$ cat config.mk
export PLATFORM = asap7
export DESIGN_NAME = keyed_seq_ctrl_dup
export DESIGN_NICKNAME = d
export VERILOG_FILES = /design/src/rtl/keyed_fsm_pkg.sv /design/src/rtl/key_gate_sel.sv /design/src/rtl/keyed_seq_ctrl_dup.sv
export SDC_FILE = /design/constraint.sdc
export NUM_CORES = 1
export LEC_CHECK = 0
export ABC_AREA = 0
export BUFFER_PORTS_ARGS = -buffer_cell BUFx2_ASAP7_75t_R
export CAP_MARGIN = 15
export CORE_MARGIN = 1
export CORE_UTILIZATION = 30
export CORNER = BC
export CTS_CLUSTER_DIAMETER = 50
export CTS_CLUSTER_SIZE = 25
export DETAILED_ROUTE_END_ITERATION = 8
export GPL_TIMING_DRIVEN = 0
export MAX_ROUTING_LAYER = M5
export PLACE_DENSITY_LB_ADDON = 0.3
export SLEW_MARGIN = 20
export SYNTH_ARGS = -nofsm -noshare
export SYNTH_HDL_FRONTEND = slang
export SYNTH_SLANG_ARGS = --single-unit
$ cat constraint.sdc
# times in ps, capacitances in fF
create_clock -name clk -period 280 [get_ports clk]
set_input_delay 42 -clock clk [delete_from_list [all_inputs] [get_ports clk]]
set_output_delay 42 -clock clk [all_outputs]
set_load 0.5 [all_outputs]
$ cat src/rtl/keyed_fsm_pkg.sv
// Shared types and constants for the key-locked sequence controller.
// Duplicate states mirror the originals; DUP_MODE picks whether they corrupt.
package keyed_fsm_pkg;

    localparam int STATE_W = 4;

    typedef enum logic [STATE_W-1:0] {
        IDLE   = 4'd0,
        LOAD   = 4'd1,
        RUN    = 4'd2,
        HOLD   = 4'd3,
        DONE   = 4'd4,
        LOAD_D = 4'd5,
        RUN_D  = 4'd6,
        HOLD_D = 4'd7,
        DONE_D = 4'd8
    } state_e;

    localparam logic [1:0] GATE_START = 2'd0;
    localparam logic [1:0] GATE_RUN   = 2'd1;
    localparam logic [1:0] GATE_HOLD  = 2'd2;
    localparam logic [1:0] GATE_DONE  = 2'd3;

    localparam int DUP_EQUIV   = 0;
    localparam int DUP_CORRUPT = 1;

    function automatic logic isDup(state_e s);
        return (s == LOAD_D) || (s == RUN_D) || (s == HOLD_D) || (s == DONE_D);
    endfunction

endpackage

$ cat src/rtl/key_gate_sel.sv
// Picks the original or duplicate successor of one key-gated transition.
// Gates at or above KEY_W have no key bit and always take the original.
module key_gate_sel
    import keyed_fsm_pkg::*;
#(
    parameter int         KEY_W       = 4,
    parameter logic [3:0] CORRECT_KEY = 4'b1010
) (
    input  logic [KEY_W-1:0]   keyinput_i,
    input  logic [1:0]         gate_idx_i,
    input  logic [STATE_W-1:0] orig_i,
    input  logic [STATE_W-1:0] dup_i,
    output logic [STATE_W-1:0] next_o
);

    logic [3:0] keyExt;
    logic [3:0] gateExists;
    logic       divert;

    always_comb begin
        keyExt     = '0;
        gateExists = '0;
        for (int i = 0; i < KEY_W; i++) begin
            keyExt[i]     = keyinput_i[i];
            gateExists[i] = 1'b1;
        end
        divert = gateExists[gate_idx_i] & (keyExt[gate_idx_i] ^ CORRECT_KEY[gate_idx_i]);
        next_o = divert ? dup_i : orig_i;
    end

endmodule

$ cat src/rtl/keyed_seq_ctrl_dup.sv
// Start/length/pause countdown controller whose transitions are key-locked.
// Wrong key bits divert into duplicate states, which may corrupt cnt_out.
module keyed_seq_ctrl_dup
    import keyed_fsm_pkg::*;
#(
    parameter int         KEY_W        = 4,
    parameter logic [3:0] CORRECT_KEY  = 4'b1010,
    parameter int         CNT_W        = 8,
    parameter int         DUP_MODE     = 0,
    parameter logic [7:0] CORRUPT_MASK = 8'h5A
) (
    input  logic             clk,
    input  logic             rst,
    input  logic [KEY_W-1:0] keyinput,
    input  logic             start,
    input  logic             pause,
    input  logic [CNT_W-1:0] len_in,
    output logic             busy,
    output logic             step,
    output logic             done,
    output logic [CNT_W-1:0] cnt_out
);

    localparam logic [CNT_W-1:0] MASK = CNT_W'(CORRUPT_MASK);
    localparam logic [CNT_W-1:0] ONE  = CNT_W'(1);

    state_e             state_q, state_d;
    logic [CNT_W-1:0]   cnt_q, cnt_d;
    logic [STATE_W-1:0] startNext, runNext, holdNext, doneNext;

    key_gate_sel #(.KEY_W(KEY_W), .CORRECT_KEY(CORRECT_KEY)) uGateStart (
        .keyinput_i(keyinput), .gate_idx_i(GATE_START),
        .orig_i(LOAD), .dup_i(LOAD_D), .next_o(startNext)
    );

    key_gate_sel #(.KEY_W(KEY_W), .CORRECT_KEY(CORRECT_KEY)) uGateRun (
        .keyinput_i(keyinput), .gate_idx_i(GATE_RUN),
        .orig_i(RUN), .dup_i(RUN_D), .next_o(runNext)
    );

    key_gate_sel #(.KEY_W(KEY_W), .CORRECT_KEY(CORRECT_KEY)) uGateHold (
        .keyinput_i(keyinput), .gate_idx_i(GATE_HOLD),
        .orig_i(HOLD), .dup_i(HOLD_D), .next_o(holdNext)
    );

    key_gate_sel #(.KEY_W(KEY_W), .CORRECT_KEY(CORRECT_KEY)) uGateDone (
        .keyinput_i(keyinput), .gate_idx_i(GATE_DONE),
        .orig_i(DONE), .dup_i(DONE_D), .next_o(doneNext)
    );

    always_ff @(posedge clk) begin
        if (rst) begin
            state_q <= IDLE;
            cnt_q   <= '0;
        end else begin
            state_q <= state_d;
            cnt_q   <= cnt_d;
        end
    end

    // Zero count wins over pause, so a paused sequence at zero still finishes.
    always_comb begin
        state_d = state_q;
        cnt_d   = cnt_q;
        case (state_q)
            IDLE: begin
                if (start) state_d = state_e'(startNext);
            end
            LOAD, LOAD_D: begin
                cnt_d   = len_in;
                state_d = state_e'(runNext);
            end
            RUN, RUN_D: begin
                if (cnt_q == '0)  state_d = state_e'(doneNext);
                else if (pause)   state_d = state_e'(holdNext);
                else              cnt_d   = cnt_q - ONE;
            end
            HOLD, HOLD_D: begin
                if (!pause) state_d = state_e'(runNext);
            end
            DONE: state_d = IDLE;
            DONE_D: state_d = (DUP_MODE == DUP_CORRUPT) ? LOAD : IDLE;
            default: begin
                state_d = IDLE;
                cnt_d   = '0;
            end
        endcase
    end

    always_comb begin
        busy    = (state_q == LOAD) || (state_q == RUN) || (state_q == HOLD) ||
                  (state_q == LOAD_D) || (state_q == RUN_D) || (state_q == HOLD_D);
        step    = ((state_q == RUN) || (state_q == RUN_D)) && (cnt_q != '0);
        done    = (state_q == DONE) || (state_q == DONE_D);
        cnt_out = ((DUP_MODE == DUP_CORRUPT) && isDup(state_q)) ? (cnt_q ^ MASK) : cnt_q;
    end

endmodule

# Word-level counts from Yosys, hierarchy flattened

Index checks and enable logic that the tools add are counted.

Reductions and logical operators: 17
Equal/unequal tests: 13
Bitwise operators: 1
Muxes and demuxes: 12
Add/sub/neg operators: 1

Operators by type and width:

| cell                                                                   | count |
|---|---|
| 8-bit one-hot mux with 3 select lines                                  | 1 |
| 4-bit two-way mux                                                      | 5 |
| 4-bit by 3-bit equality test with 1-bit output (second input constant) | 4 |
| 8-bit two-way mux                                                      | 2 |
| 4-bit one-hot mux with 4 select lines                                  | 1 |
| 3-bit two-way mux                                                      | 3 |
| 4-bit by 2-bit equality test with 1-bit output (second input constant) | 2 |
| 8-bit zero test                                                        | 1 |
| 2-bit inequality test (second input constant)                          | 4 |
| 8-bit nonzero test                                                     | 1 |
| 8-bit by 1-bit subtractor with 8-bit output (second input constant)    | 1 |
| 1-bit logical OR                                                       | 7 |
| 3-bit AND reduction                                                    | 2 |
| 2-bit OR reduction                                                     | 3 |
| 5-bit OR reduction                                                     | 1 |
| 4-bit by 1-bit equality test with 1-bit output (second input constant) | 1 |
| 4-bit equality test (second input constant)                            | 1 |
| 4-bit zero test                                                        | 1 |
| 3-bit inequality test (second input constant)                          | 1 |
| 1-bit logical AND                                                      | 1 |
| 1-bit NOT                                                              | 1 |

Flip-flop bits (word level): 12
Bits of input ports: 16

# Logic depth before layout (Yosys ltp)

Gate-level depths: netlist of run 1.

Word-level depth: 6
Mapped depth: 7
Gate-level depth less buffers: 5

# Modules after synthesis

From an unflattened synthesis of run 1, not the netlist that was laid out.

Cells, all modules: 254
Area, all modules: 26.463 um^2

By module, submodules not included:

| module             | cells each | area each (um^2) | instances | seq. area each (um^2) |
|---|---|---|---|---|
| keyed_seq_ctrl_dup | 126        | 13.982           | 1         | 3.499 |
| key_gate_sel       | 32         | 3.120            | 4         | 0.000 |

# Worst setup path before layout of run 1

Ideal clock, no wire load.

Path kind: reg2reg
From: reg cnt_q[0] (netlist: cnt_out[0])
To: reg cnt_q[1] (netlist: cnt_out[1])
Data required time: 264.8 ps
Data arrival time: 185.1 ps
Stages on the path, launching flop included: 7
Path slack: 79.7 ps
Clock period less this slack: 200.3 ps
Path through: DFFHQNx1 -> AND4x2 -> AND2x4 -> OA222x2 -> BUFx12f -> AO221x1 -> AND3x2

Word-level cells in the longest chain between the ends: 4
Elaborated cells between the ends (all ways): 7
Classes of those cells: add/sub (1); eq/ne (1); mux (3); reduce/logical (2)

RTL lines:

| element                                     | line                     | RTL |
|---|---|---|
| start: declaration                          | keyed_seq_ctrl_dup.sv:28 | `logic [CNT_W-1:0] cnt_q, cnt_d;` |
| start signal: assignment                    | keyed_seq_ctrl_dup.sv:57 | `cnt_q <= cnt_d;` |
| 8-bit by 1-bit subtractor with 8-bit output | keyed_seq_ctrl_dup.sv:76 | `else cnt_d = cnt_q - ONE;` |
| 8-bit two-way mux                           | keyed_seq_ctrl_dup.sv:75 | `else if (pause) state_d = state_e'(holdNext);` |
| 8-bit two-way mux                           | keyed_seq_ctrl_dup.sv:74 | `if (cnt_q == '0) state_d = state_e'(doneNext);` |
| 8-bit one-hot mux with 3 select lines       | keyed_seq_ctrl_dup.sv:65 | `case (state_q)` |

Several ways; a longest one is shown, not always the timed one. The select of a mux whose other input is x is not followed.
A chain may end at the register's enable or synchronous reset.

# Worst setup path in the final report of run 1

From: reg state_q[1]
To: out step

Word-level cells in the longest chain between the ends: 3
Elaborated cells between the ends (all ways): 4
Classes of those cells: eq/ne (2); reduce/logical (2)

RTL lines:

| element                                                                                                                 | line                     | RTL |
|---|---|---|
| start: declaration                                                                                                      | keyed_seq_ctrl_dup.sv:27 | `state_e state_q, state_d;` |
| start signal: assignment                                                                                                | keyed_seq_ctrl_dup.sv:56 | `state_q <= state_d;` |
| 4-bit by 2-bit equality test with 1-bit output / 4-bit by 3-bit equality test with 1-bit output (equally long branches) | keyed_seq_ctrl_dup.sv:93 | `step = ((state_q == RUN) \|\| (state_q == RUN_D)) && (cnt_q != '0);` |
| 1-bit logical OR (*)                                                                                                    | keyed_seq_ctrl_dup.sv:93 |  |
| 1-bit logical AND (*)                                                                                                   | keyed_seq_ctrl_dup.sv:93 |  |
| end: declaration                                                                                                        | keyed_seq_ctrl_dup.sv:19 | `output logic step,` |

Mark *: on every way between the ends. The rest lies on a longest branch, timed or not.

==> out/metrics.json, run 1 <==
{
  "status": {"value": "completed"},
  "drt.antenna.violating_nets": {"value": 0},
  "totalNegativeSetupSlack": {"value": 0, "unit": "ps"},
  "avgRoutedWirePerCell": {"value": 1.40, "unit": "µm"},
  "critical_path.endpoint_type": {"value": "output pin"},
  "vias_in_the_first_global_route": {"value": 970},
  "die_x_extent": {"value": 8.45, "unit": "µm"},
  "grt_first_pass_wirelength": {"value": 412, "unit": "µm"},
  "cts_post_setup_buffers_inserted": {"value": 0},
  "area_delta_synth_final": {"value": 28.6, "unit": "%"},
  "layout_commonest_cell": {"value": "BUFx2_ASAP7_75t_R"},
  "synth.area.top_cells": {"value": "DFFHQNx1_ASAP7_75t_R (28%), AND3x1_ASAP7_75t_R (9.8%), AO221x1_ASAP7_75t_R (9.3%)"},
  "row_cnt": {"value": 23},
  "initial_core_util": {"value": 0.313},
  "syn-mean-instance-area": {"value": 0.123, "unit": "µm²"},
  "core_footprint": {"value": 39.9, "unit": "µm²"},
  "post_synthesis_instance_total": {"value": 102},
  "synth_top_area_cell": {"value": "DFFHQNx1_ASAP7_75t_R"},
  "clkSlewWorstSetupHoldPaths": {"value": 18, "unit": "ps"},
  "cts_root_buf": {"value": "BUFx2_ASAP7_75t_R"},
  "ctsResizeCount": {"value": 0},
  "filler_cell_count": {"value": 209},
  "cts_max_level": {"value": 1},
  "clock_tree_from_tritoncts": {"value": "built"},
  "clock_sinks": {"value": 12},
  "setup_violations": {"value": 0},
  "relSlewSlack": {"value": 0.867},
  "worstPathArrival": {"value": 188, "unit": "ps"},
  "grt_use_total": {"value": 0.0609},
  "startpoint_type": {"value": "register"},
  "timing.final.hold_violations": {"value": 0},
  "period_utilisation_layout": {"value": 0.821},
  "post_drt_via_cell_ratio": {"value": 5.79},
  "rsz0062_at_grt": {"value": "no"},
  "via_count": {"value": 1030},
  "drc_errors": {"value": 0},
  "die_h": {"value": 8.45, "unit": "µm"},
  "synth_ff_type": {"value": "DFFHQNx1_ASAP7_75t_R"},
  "cts.path.max_buffers": {"value": 2},
  "yosysTopAreaCellShare": {"value": 0.280},
  "sequential_element_share_of_the_synthesized_area": {"value": 0.280},
  "synth_fp_nets": {"value": 118},
  "clock_skew": {"value": 2.17, "unit": "ps"},
  "routabilityCongestion": {"value": 0.511},
  "worstSkewPairLatency": {"value": 31, "unit": "ps"},
  "post_layout_nonfiller_instances": {"value": 178},
  "wl": {"value": 249, "unit": "µm"},
  "synth.ff_latch_count": {"value": 12},
  "min_period": {"value": 230, "unit": "ps"},
  "place_inst": {"value": 174},
  "tightestPinTransition": {"value": 42.7, "unit": "ps"},
  "cts-buffers-inserted": {"value": 3},
  "most_used_cells_in_the_layout_excluding_fill_and_tap_cells": {"value": "BUFx2_ASAP7_75t_R (31), INVx1_ASAP7_75t_R (15), AND3x1_ASAP7_75t_R (14)"},
  "io_buffers": {"value": 26},
  "die_area": {"value": 71.5, "unit": "µm²"},
  "hold_path_class": {"value": "in -> reg"},
  "cp.required": {"value": 238, "unit": "ps"},
  "maxSlewViolCount": {"value": 0},
  "nets": {"value": 149},
  "place_area": {"value": 15.7, "unit": "µm²"},
  "detailedRoute.firstIterationViolations": {"value": 18},
  "setup.worst_path.class": {"value": "reg -> out"},
  "drv_cap": {"value": 0},
  "yosys_warnings": {"value": 1},
  "first_pass_iters": {"value": 4},
  "cts_hold_buf": {"value": 0},
  "synth-async-reset-ratio": {"value": 0},
  "layout.cell_area.non_filler": {"value": 16.1, "unit": "µm²"},
  "grt_max_degree": {"value": 11},
  "half_perimeter_wire_length_after_detailed_placement": {"value": 192, "unit": "µm"},
  "worst-path-max-fanout": {"value": 10},
  "synth_cell_type_count": {"value": 27},
  "num_io_pins": {"value": 27},
  "clock.fmax": {"value": 4350, "unit": "MHz"},
  "synth_area": {"value": 12.5, "unit": "µm²"},
  "globalRouteOverflowTotal": {"value": 0},
  "post_route_cells_drive_above_1_share": {"value": 0.470},
  "antenna-diode-count": {"value": 0}
}
## flip-flops by register name (all words and copies together) (netlist names)
name and count:
cnt_out 8, state_q 4
## per-layer routing
| layer | vias up | track usage | wire (µm) |
|---|---|---|---|
| M7 | - | - | 0 |
| M6 | 0 | - | 0 |
| M5 | 0 | 0.0176 | 10 |
| M4 | 16 | 0.0240 | 29 |
| M3 | 65 | 0.0908 | 106 |
| M2 | 531 | 0.0959 | 102 |
| M1 | 418 | - | - |
## layout make-up
cell class	count	area, µm²	area share
Timing Repair Buffer	26	1.90	0.118
Buffer	6	0.816	0.0508
Sequential cell	12	3.50	0.218
Inverter	16	0.714	0.0445
Tap cell	46	1.34	0.0835
Multi-Input combinational cell	68	7.46	0.465
Clock buffer	4	0.335	0.0209
## logic make-up after synthesis
logic type,share of synthesized area
and+or+nand+nor,0.313
DFF,0.280
buffers and inverters,0.123
xor gates and xnor gates,0.0898
AOI/OAI and AO/OA,0.195
## final timing paths
kind / start / to / slack, ps / cells past startpoint
hold / removal: keyinput[3] / state_q[3]$_SDFFE_PP0P_ / 24 / 3
setup reg to reg: cnt_out[0]$_SDFFE_PP0P_ / cnt_out[1]$_SDFFE_PP0P_ / 73 / 6
setup / recovery: state_q[1]$_SDFFE_PP0P_ / step / 50 / 5
hold reg to reg: cnt_out[2]$_SDFFE_PP0P_ / cnt_out[2]$_SDFFE_PP0P_ / 50 / 2
## cells in the mapped netlist (2+ instances only)
| cell | instances |
|---|---|
| AND3x2_ASAP7_75t_R | 3 |
| AND3x1_ASAP7_75t_R | 14 |
| OR4x1_ASAP7_75t_R | 2 |
| NOR2x1_ASAP7_75t_R | 2 |
| AO32x1_ASAP7_75t_R | 2 |
| BUFx2_ASAP7_75t_R | 2 |
| XNOR2x2_ASAP7_75t_R | 6 |
| NAND2x1_ASAP7_75t_R | 11 |
| AND4x2_ASAP7_75t_R | 3 |
| OA211x2_ASAP7_75t_R | 2 |
| INVx1_ASAP7_75t_R | 15 |
| BUFx6f_ASAP7_75t_R | 2 |
| AO221x1_ASAP7_75t_R | 8 |
| AND2x2_ASAP7_75t_R | 3 |
| DFFHQNx1_ASAP7_75t_R | 12 |
| OA21x2_ASAP7_75t_R | 4 |
## critical path, cell delays in order, from the launching register on
cell                  delay (ps)
DFFHQNx1_ASAP7_75t_R          53
INVx1_ASAP7_75t_R             18
AND3x1_ASAP7_75t_R            28
BUFx2_ASAP7_75t_R             25
AND2x2_ASAP7_75t_R            17
BUFx2_ASAP7_75t_R             12
## metrics by stage
step           hold WS [ps]  utilization  worst slack, ps
6_report               23.8        0.403             50.2
5_1_grt                23.7        0.403             44.5
4_1_cts                22.9        0.403             50.3
3_5_place_dp           49.2        0.394             69.3
3_3_place_gp           49.0        0.394             70.1
2_1_floorplan          45.7            -             79.7
Power of run 1 is left out: the tool's default activity adds up to more than one toggle a clock period on the data nets, which glitch-free logic cannot reach.
==> inputs of run 2 (changes only) <==
==> constraint.sdc (replaced) <==
# times in ps, capacitances in fF
create_clock -name clk -period 185 [get_ports clk]
set_input_delay 27.75 -clock clk [delete_from_list [all_inputs] [get_ports clk]]
set_output_delay 27.75 -clock clk [all_outputs]
set_load 0.5 [all_outputs]
==> run 2 against run 1 <==
  * Via count is 5.1% higher
  * Cell count is 9.6% higher
  * Core utilization is 5.0 points higher
  * Die area stayed put
  * Flip-flop and latch count stayed put
  * Sequential share of layout area is 1.9 points lower
  * Worst hold slack worse by 15 ps
==> out/metrics.json, run 2 (synthesis gave the netlist of run 1 again) <==
{
  "status": {"value": "completed"},
  "clock_sinks": {"value": 12, "change": "unchanged"},
  "clock_skew": {"value": 2.11, "unit": "ps", "change": "-0.0654 ps"},
  "grtUsagem2": {"value": 0.113, "change": "+0.0171"},
  "num_io_pins": {"value": 27, "change": "unchanged"},
  "die_area": {"value": 71.5, "unit": "µm²", "change": "unchanged"},
  "worst_hold_slack_after_final_layout": {"value": 9.28, "unit": "ps", "change": "-14.5 ps"},
  "half_perimeter_wire_length_after_detailed_placement": {"value": 197, "unit": "µm", "change": "+2.5%"},
  "grt_max_degree": {"value": 11, "change": "unchanged"},
  "setup_violations": {"value": 0, "change": "unchanged"},
  "startpoint_type": {"value": "register"},
  "antenna-diode-count": {"value": 0, "change": "unchanged"},
  "cp.buffers_inverters": {"value": 3, "change": "unchanged"},
  "flip_flop_count_of_the_largest_register_all_copies_and_words_added": {"value": 8, "change": "unchanged"},
  "worstSkewPairLatency": {"value": 31, "unit": "ps", "change": "about the same"},
  "critical_path.endpoint_type": {"value": "register"},
  "globalRouteOverflowTotal": {"value": 0, "change": "unchanged"},
  "row_cnt": {"value": 23, "change": "unchanged"},
  "layout_commonest_cell": {"value": "BUFx2_ASAP7_75t_R"},
  "groute.layer.m3.usage": {"value": 0.112, "change": "+0.0208"},
  "crit_path_top_delay_cell": {"value": "DFFHQNx2_ASAP7_75t_R"},
  "post_route_cells_drive_above_1_share": {"value": 0.584, "change": "+0.114"},
  "die_h": {"value": 8.45, "unit": "µm", "change": "unchanged"},
  "first_pass_iters": {"value": 2, "change": "-2"},
  "final.setup.worst_slack": {"value": 0.447, "unit": "ps", "change": "-49.7 ps"},
  "grtUsagem4": {"value": 0.0210, "change": "-0.00300"},
  "cts_max_level": {"value": 1, "change": "unchanged"},
  "maxSlewViolCount": {"value": 0, "change": "unchanged"},
  "initial_core_util": {"value": 0.313, "change": "unchanged"},
  "nets": {"value": 166, "change": "+11%"},
  "tightestPinTransition": {"value": 30.1, "unit": "ps", "change": "-12.5 ps"},
  "drc_errors": {"value": 0, "change": "unchanged"},
  "post_drt_via_cell_ratio": {"value": 5.55, "change": "-4.0%"},
  "clkSlewWorstSetupHoldPaths": {"value": 18, "unit": "ps", "change": "about the same"},
  "timing.critical_path.cells": {"value": "BUFx6f, OA21x2, OR3x1, OA222x2, BUFx12f, BUFx6f, NAND2x2, AND3x1"},
  "worstPathArrival": {"value": 208, "unit": "ps", "change": "+20 ps"},
  "grt_first_pass_wirelength": {"value": 474, "unit": "µm", "change": "+15%"},
  "routabilityCongestion": {"value": 0.522, "change": "+2.0%"},
  "clock_tree_from_tritoncts": {"value": "built"},
  "setup.worst_path.class": {"value": "reg -> reg"},
  "cts-buffers-inserted": {"value": 3, "change": "unchanged"},
  "final_core_util": {"value": 0.453, "change": "+0.0501"},
  "cts_hold_buf": {"value": 0, "change": "unchanged"},
  "cts_root_buf": {"value": "BUFx2_ASAP7_75t_R"},
  "pre_cts_slack": {"value": -23.1, "unit": "ps", "change": "-92.3 ps"},
  "wl": {"value": 292, "unit": "µm", "change": "+17%"},
  "avgRoutedWirePerCell": {"value": 1.50, "unit": "µm", "change": "+7.0%"},
  "via_count": {"value": 1083, "change": "+5.1%"},
  "grt.busiest_layer": {"value": "M2"},
  "area_delta_synth_final": {"value": 44.6, "unit": "%"},
  "min_period": {"value": 185, "unit": "ps"},
  "crit_path_frequent_cell": {"value": "BUFx6f_ASAP7_75t_R"},
  "timing.final.hold_violations": {"value": 0, "change": "unchanged"},
  "most_used_cells_in_the_layout_excluding_fill_and_tap_cells": {"value": "BUFx2_ASAP7_75t_R (30), INVx1_ASAP7_75t_R (15), BUFx3_ASAP7_75t_R (14)"},
  "rsz0062_at_grt": {"value": "yes"},
  "grt_use_total": {"value": 0.0705, "change": "+0.00962"},
  "io_buffers": {"value": 26, "change": "unchanged"},
  "worst-path-max-fanout": {"value": 5, "change": "-5"},
  "core_footprint": {"value": 39.9, "unit": "µm²", "change": "unchanged"},
  "cpLargestDelayFamily": {"value": "flip-flops"},
  "drv_cap": {"value": 0, "change": "unchanged"},
  "die_x_extent": {"value": 8.45, "unit": "µm", "change": "unchanged"},
  "cts.path.max_buffers": {"value": 2, "change": "unchanged"},
  "relSlewSlack": {"value": 0.906, "change": "+0.0392"},
  "cp.required": {"value": 208, "unit": "ps", "change": "-30 ps"},
  "period_utilisation_layout": {"value": 0.998},
  "hold_path_class": {"value": "in -> reg"},
  "slowest_delay": {"value": 46, "unit": "ps", "change": "-8 ps"},
  "vias_in_the_first_global_route": {"value": 1094, "change": "+13%"},
  "drt.antenna.violating_nets": {"value": 0, "change": "unchanged"},
  "detailedRoute.firstIterationViolations": {"value": 14, "change": "-4"},
  "clock.fmax": {"value": 5420, "unit": "MHz"}
}
-- run 2: per-stage QoR --
stage                     std cells  cell area, µm²  setup TNS [ps]
final                           195            18.1               0
after global routing            195            18.1           -23.8
after CTS                       196            18.1          -0.240
after detailed placement        174            15.7           -79.7
after global placement          174            15.7           -79.3
after floorplan                 102            12.5           -26.4
-- run 2: tightest hold or removal path: stages --
cell and delay (ps):
BUFx2_ASAP7_75t_R 11, OR4x1_ASAP7_75t_R 10, INVx1_ASAP7_75t_R 5
-- run 2: timing repair --
| action | CTS | global route |
|---|---|---|
| hold endpoints to repair | 0 | 0 |
| gates resized for setup | 10 | 7 |
| setup buffers | 18 | 0 |
| pin swaps | 2 | 8 |
| gates cloned | 0 | 1 |
| setup endpoints to repair | 9 | 9 |
-- run 2: worst paths after layout --
| kind | from | to | slack, ps | cells past startpoint |
|---|---|---|---|---|
| worst min register to register | state_q[2]$_SDFFE_PP0P_ | state_q[2]$_SDFFE_PP0P_ | 57 | 2 |
| worst max register to register | state_q[1]$_SDFFE_PP0P_ | cnt_out[2]$_SDFFE_PP0P_ | 0.4 | 8 |
| worst min-delay path | keyinput[3] | state_q[3]$_SDFFE_PP0P_ | 9 | 3 |
| worst max-delay path | state_q[1]$_SDFFE_PP0P_ | cnt_out[2]$_SDFFE_PP0P_ | 0.4 | 8 |
-- run 2: routing by layer --
layer | wire (µm) | share of wire | up-vias
M7 | 0 | 0 | -
M3 | 141 | 0.48 | 56
M5 | 11 | 0.038 | 0
M2 | 115 | 0.39 | 562
M4 | 24 | 0.082 | 13
M6 | 0 | 0 | 0
M1 | - | - | 452
-- run 2: area by class of cell --
| class | instances | area [µm²] |
|---|---|---|
| fill | 221 | 21.8 |
| sequential | 12 | 3.59 |
| timing repair buffer | 44 | 3.73 |
| clock buffer | 4 | 0.335 |
| multi-input combinational | 68 | 7.64 |
| tap | 46 | 1.34 |
| buffer | 5 | 0.714 |
| inverter | 16 | 0.714 |
Power of run 2 is left out for the same reason.
==> inputs of run 3 (changes only) <==
--- a/config.mk
+++ b/config.mk
@@ -14,7 +14,6 @@
 export CTS_CLUSTER_DIAMETER = 50
 export CTS_CLUSTER_SIZE = 25
 export DETAILED_ROUTE_END_ITERATION = 8
-export GPL_TIMING_DRIVEN = 0
 export MAX_ROUTING_LAYER = M5
 export PLACE_DENSITY_LB_ADDON = 0.3
 export SLEW_MARGIN = 20
==> run 3 against run 2 <==
  * Clock skew decreased by 0.20 ps
  * First-iteration DRC count decreased by 57%
  * Die area is the same
  * Core utilization increased by 0.15 points
  * Worst setup slack better by 4.3 ps
  * Cell count increased by 1.5%
  * Critical path depth shrank 2
  * Worst hold slack improved by 0.49 ps
  * Cell area grew 0.32%
  * Sequential share of layout area decreased by 0.47 points
  * Global-route usage about the same
  * Count of clock-buffer cells in the layout did not move
  * Critical endpoint is now cnt_out[4]$_SDFFE_PP0P_
==> out/metrics.json, run 3 (synthesis gave the netlist of run 1 again) <==
{
  "area_delta_synth_final": {"value": 45.0, "unit": "%"},
  "cts_root_buf": {"value": "BUFx2_ASAP7_75t_R"},
  "worst_hold_slack_after_final_layout": {"value": 9.77, "unit": "ps", "change": "+0.488 ps"},
  "critical_path.endpoint_type": {"value": "register"},
  "half_perimeter_wire_length_after_detailed_placement": {"value": 212, "unit": "µm", "change": "+7.3%"},
  "cpLargestDelayFamily": {"value": "simple AND/OR/NAND/NOR gates"},
  "clkSlewWorstSetupHoldPaths": {"value": 18, "unit": "ps", "change": "about the same"},
  "hold_path_class": {"value": "in -> reg"},
  "die_h": {"value": 8.45, "unit": "µm", "change": "unchanged"},
  "final.setup.worst_slack": {"value": 4.74, "unit": "ps", "change": "+4.30 ps"},
  "clock_tree_from_tritoncts": {"value": "built"},
  "clock_skew": {"value": 1.90, "unit": "ps", "change": "-0.201 ps"},
  "cp.required": {"value": 210, "unit": "ps", "change": "about the same"},
  "clock_sinks": {"value": 12, "change": "unchanged"},
  "relSlewSlack": {"value": 0.808, "change": "-0.0977"},
  "num_io_pins": {"value": 27, "change": "unchanged"},
  "row_cnt": {"value": 23, "change": "unchanged"},
  "grt_use_total": {"value": 0.0703, "change": "-0.000137"},
  "layout_commonest_cell": {"value": "BUFx2_ASAP7_75t_R"},
  "timing.final.hold_violations": {"value": 0, "change": "unchanged"},
  "setup_violations": {"value": 0, "change": "unchanged"},
  "first_pass_iters": {"value": 2, "change": "unchanged"},
  "flip_flop_count_of_the_largest_register_all_copies_and_words_added": {"value": 8, "change": "unchanged"},
  "tightestPinTransition": {"value": 61.4, "unit": "ps", "change": "+31.3 ps"},
  "drv_cap": {"value": 0, "change": "unchanged"},
  "startpoint": {"value": "cnt_out[0]$_SDFFE_PP0P_"},
  "pre_cts_slack": {"value": -0.541, "unit": "ps", "change": "+22.5 ps"},
  "avgRoutedWirePerCell": {"value": 1.48, "unit": "µm", "change": "-1.2%"},
  "place_inst": {"value": 187, "change": "+7.5%"},
  "worstSkewPairLatency": {"value": 31, "unit": "ps", "change": "about the same"},
  "setup.worst_path.class": {"value": "reg -> reg"},
  "clock.fmax": {"value": 5550, "unit": "MHz", "change": "+2.4%"},
  "status": {"value": "completed"},
  "globalRouteOverflowTotal": {"value": 0, "change": "unchanged"},
  "nets": {"value": 169, "change": "+1.8%"},
  "most_used_cells_in_the_layout_excluding_fill_and_tap_cells": {"value": "BUFx2_ASAP7_75t_R (28), BUFx3_ASAP7_75t_R (23), INVx1_ASAP7_75t_R (14)"},
  "core_footprint": {"value": 39.9, "unit": "µm²", "change": "unchanged"},
  "worst_hold_startpoint": {"value": "keyinput[3]"},
  "timing.critical_path.cells": {"value": "AND4x2, BUFx6f, AND2x4, OA222x2, AO221x1, AND3x1"},
  "worstPathArrival": {"value": 205, "unit": "ps", "change": "-3 ps"},
  "worst-path-max-fanout": {"value": 7, "change": "+2"},
  "post_drt_via_cell_ratio": {"value": 5.79, "change": "+4.3%"},
  "initial_core_util": {"value": 0.313, "change": "unchanged"},
  "post_layout_nonfiller_instances": {"value": 198, "change": "+1.5%"},
  "slowest_delay": {"value": 43, "unit": "ps", "change": "-3 ps"},
  "antenna-diode-count": {"value": 0, "change": "unchanged"},
  "drt.antenna.violating_nets": {"value": 0, "change": "unchanged"},
  "vias_in_the_first_global_route": {"value": 1160, "change": "+6.0%"},
  "final_core_util": {"value": 0.454, "change": "+0.00146"},
  "grt_first_pass_wirelength": {"value": 473, "unit": "µm", "change": "-0.21%"},
  "routabilityCongestion": {"value": 0.520, "change": "-0.34%"},
  "die_x_extent": {"value": 8.45, "unit": "µm", "change": "unchanged"},
  "cts-buffers-inserted": {"value": 3, "change": "unchanged"},
  "die_area": {"value": 71.5, "unit": "µm²", "change": "unchanged"},
  "io_buffers": {"value": 26, "change": "unchanged"},
  "startpoint_type": {"value": "register"},
  "cp.buffers_inverters": {"value": 1, "change": "-2"},
  "min_period": {"value": 180, "unit": "ps", "change": "-4.30 ps"},
  "detailedRoute.firstIterationViolations": {"value": 6, "change": "-8"},
  "filler_cell_count": {"value": 226, "change": "+2.3%"},
  "wl": {"value": 293, "unit": "µm", "change": "+0.34%"},
  "cts_max_level": {"value": 1, "change": "unchanged"},
  "period_utilisation_layout": {"value": 0.974, "change": "-0.0232"},
  "via_count": {"value": 1147, "change": "+5.9%"},
  "worst_r2r_startpoint": {"value": "cnt_out[0]$_SDFFE_PP0P_"},
  "cts.path.max_buffers": {"value": 2, "change": "unchanged"},
  "maxSlewViolCount": {"value": 0, "change": "unchanged"},
  "crit_path_top_delay_cell": {"value": "DFFHQNx2_ASAP7_75t_R"},
  "drc_errors": {"value": 0, "change": "unchanged"},
  "cts_hold_buf": {"value": 0, "change": "unchanged"},
  "grt_max_degree": {"value": 12, "change": "+1"},
  "post_route_cells_drive_above_1_share": {"value": 0.566, "change": "-0.0181"}
}
run 3: cell types whose count changed in the layout (fill, tap and decap cells not counted):
cell and change:
INVx1_ASAP7_75t_R -1, BUFx3_ASAP7_75t_R +9, INVx2_ASAP7_75t_R +1, BUFx6f_ASAP7_75t_R -3, DFFHQNx2_ASAP7_75t_R -5, BUFx4f_ASAP7_75t_R -1, AND2x2_ASAP7_75t_R -2, BUFx2_ASAP7_75t_R -2
OA222x2_ASAP7_75t_R +1, AND2x4_ASAP7_75t_R +2, DFFHQNx1_ASAP7_75t_R +5, BUFx12f_ASAP7_75t_R -1
run 3: worst min-delay path, stage by stage:
cell	delay (ps)
BUFx2_ASAP7_75t_R	11
OR4x1_ASAP7_75t_R	10
INVx1_ASAP7_75t_R	5
run 3: through the flow:
step / area (µm²) / TNS, ps
2_1_floorplan: 12.5 / -26.4
3_3_place_gp: 16.7 / 0
3_5_place_dp: 16.7 / -1.07
4_1_cts: 18.1 / -2.56
5_1_grt: 18.1 / -0.0276
6_report: 18.1 / 0
run 3: cell type report:
type,instances,area [µm²],share of cell area
clock buffers,4,0.335,0.0185
inverters,16,0.729,0.0402
multi-input cells,69,7.93,0.438
flip-flops and latches,12,3.51,0.194
well taps,46,1.34,0.0740
repair buffers,51,4.27,0.236
run 3: final timing paths:
kind	endpoint	slack, ps	cells past startpoint
max	cnt_out[4]$_SDFFE_PP0P_	5	6
min	state_q[3]$_SDFFE_PP0P_	10	3
max reg2reg	cnt_out[4]$_SDFFE_PP0P_	5	6
min reg2reg	cnt_out[2]$_SDFFE_PP0P_	58	3
run 3: layer usage:
metal / global-route usage / vias to the layer above / wire length (µm)
M1: - / 463 / -
M2: 0.123 / 605 / 124
M3: 0.101 / 66 / 129
M4: 0.0192 / 13 / 27
M5: 0.0202 / 0 / 11
M6: - / 0 / 0
M7: - / - / 0
run 3: what timing repair did:
item | 4_1_cts | 5_1_grt
setup endpoints to repair | 1 | 6
setup buffers | 9 | 0
cloned | 1 | 0
resized for setup | 6 | 6
pin swaps | 5 | 5
Power of run 3 is left out for the same reason.
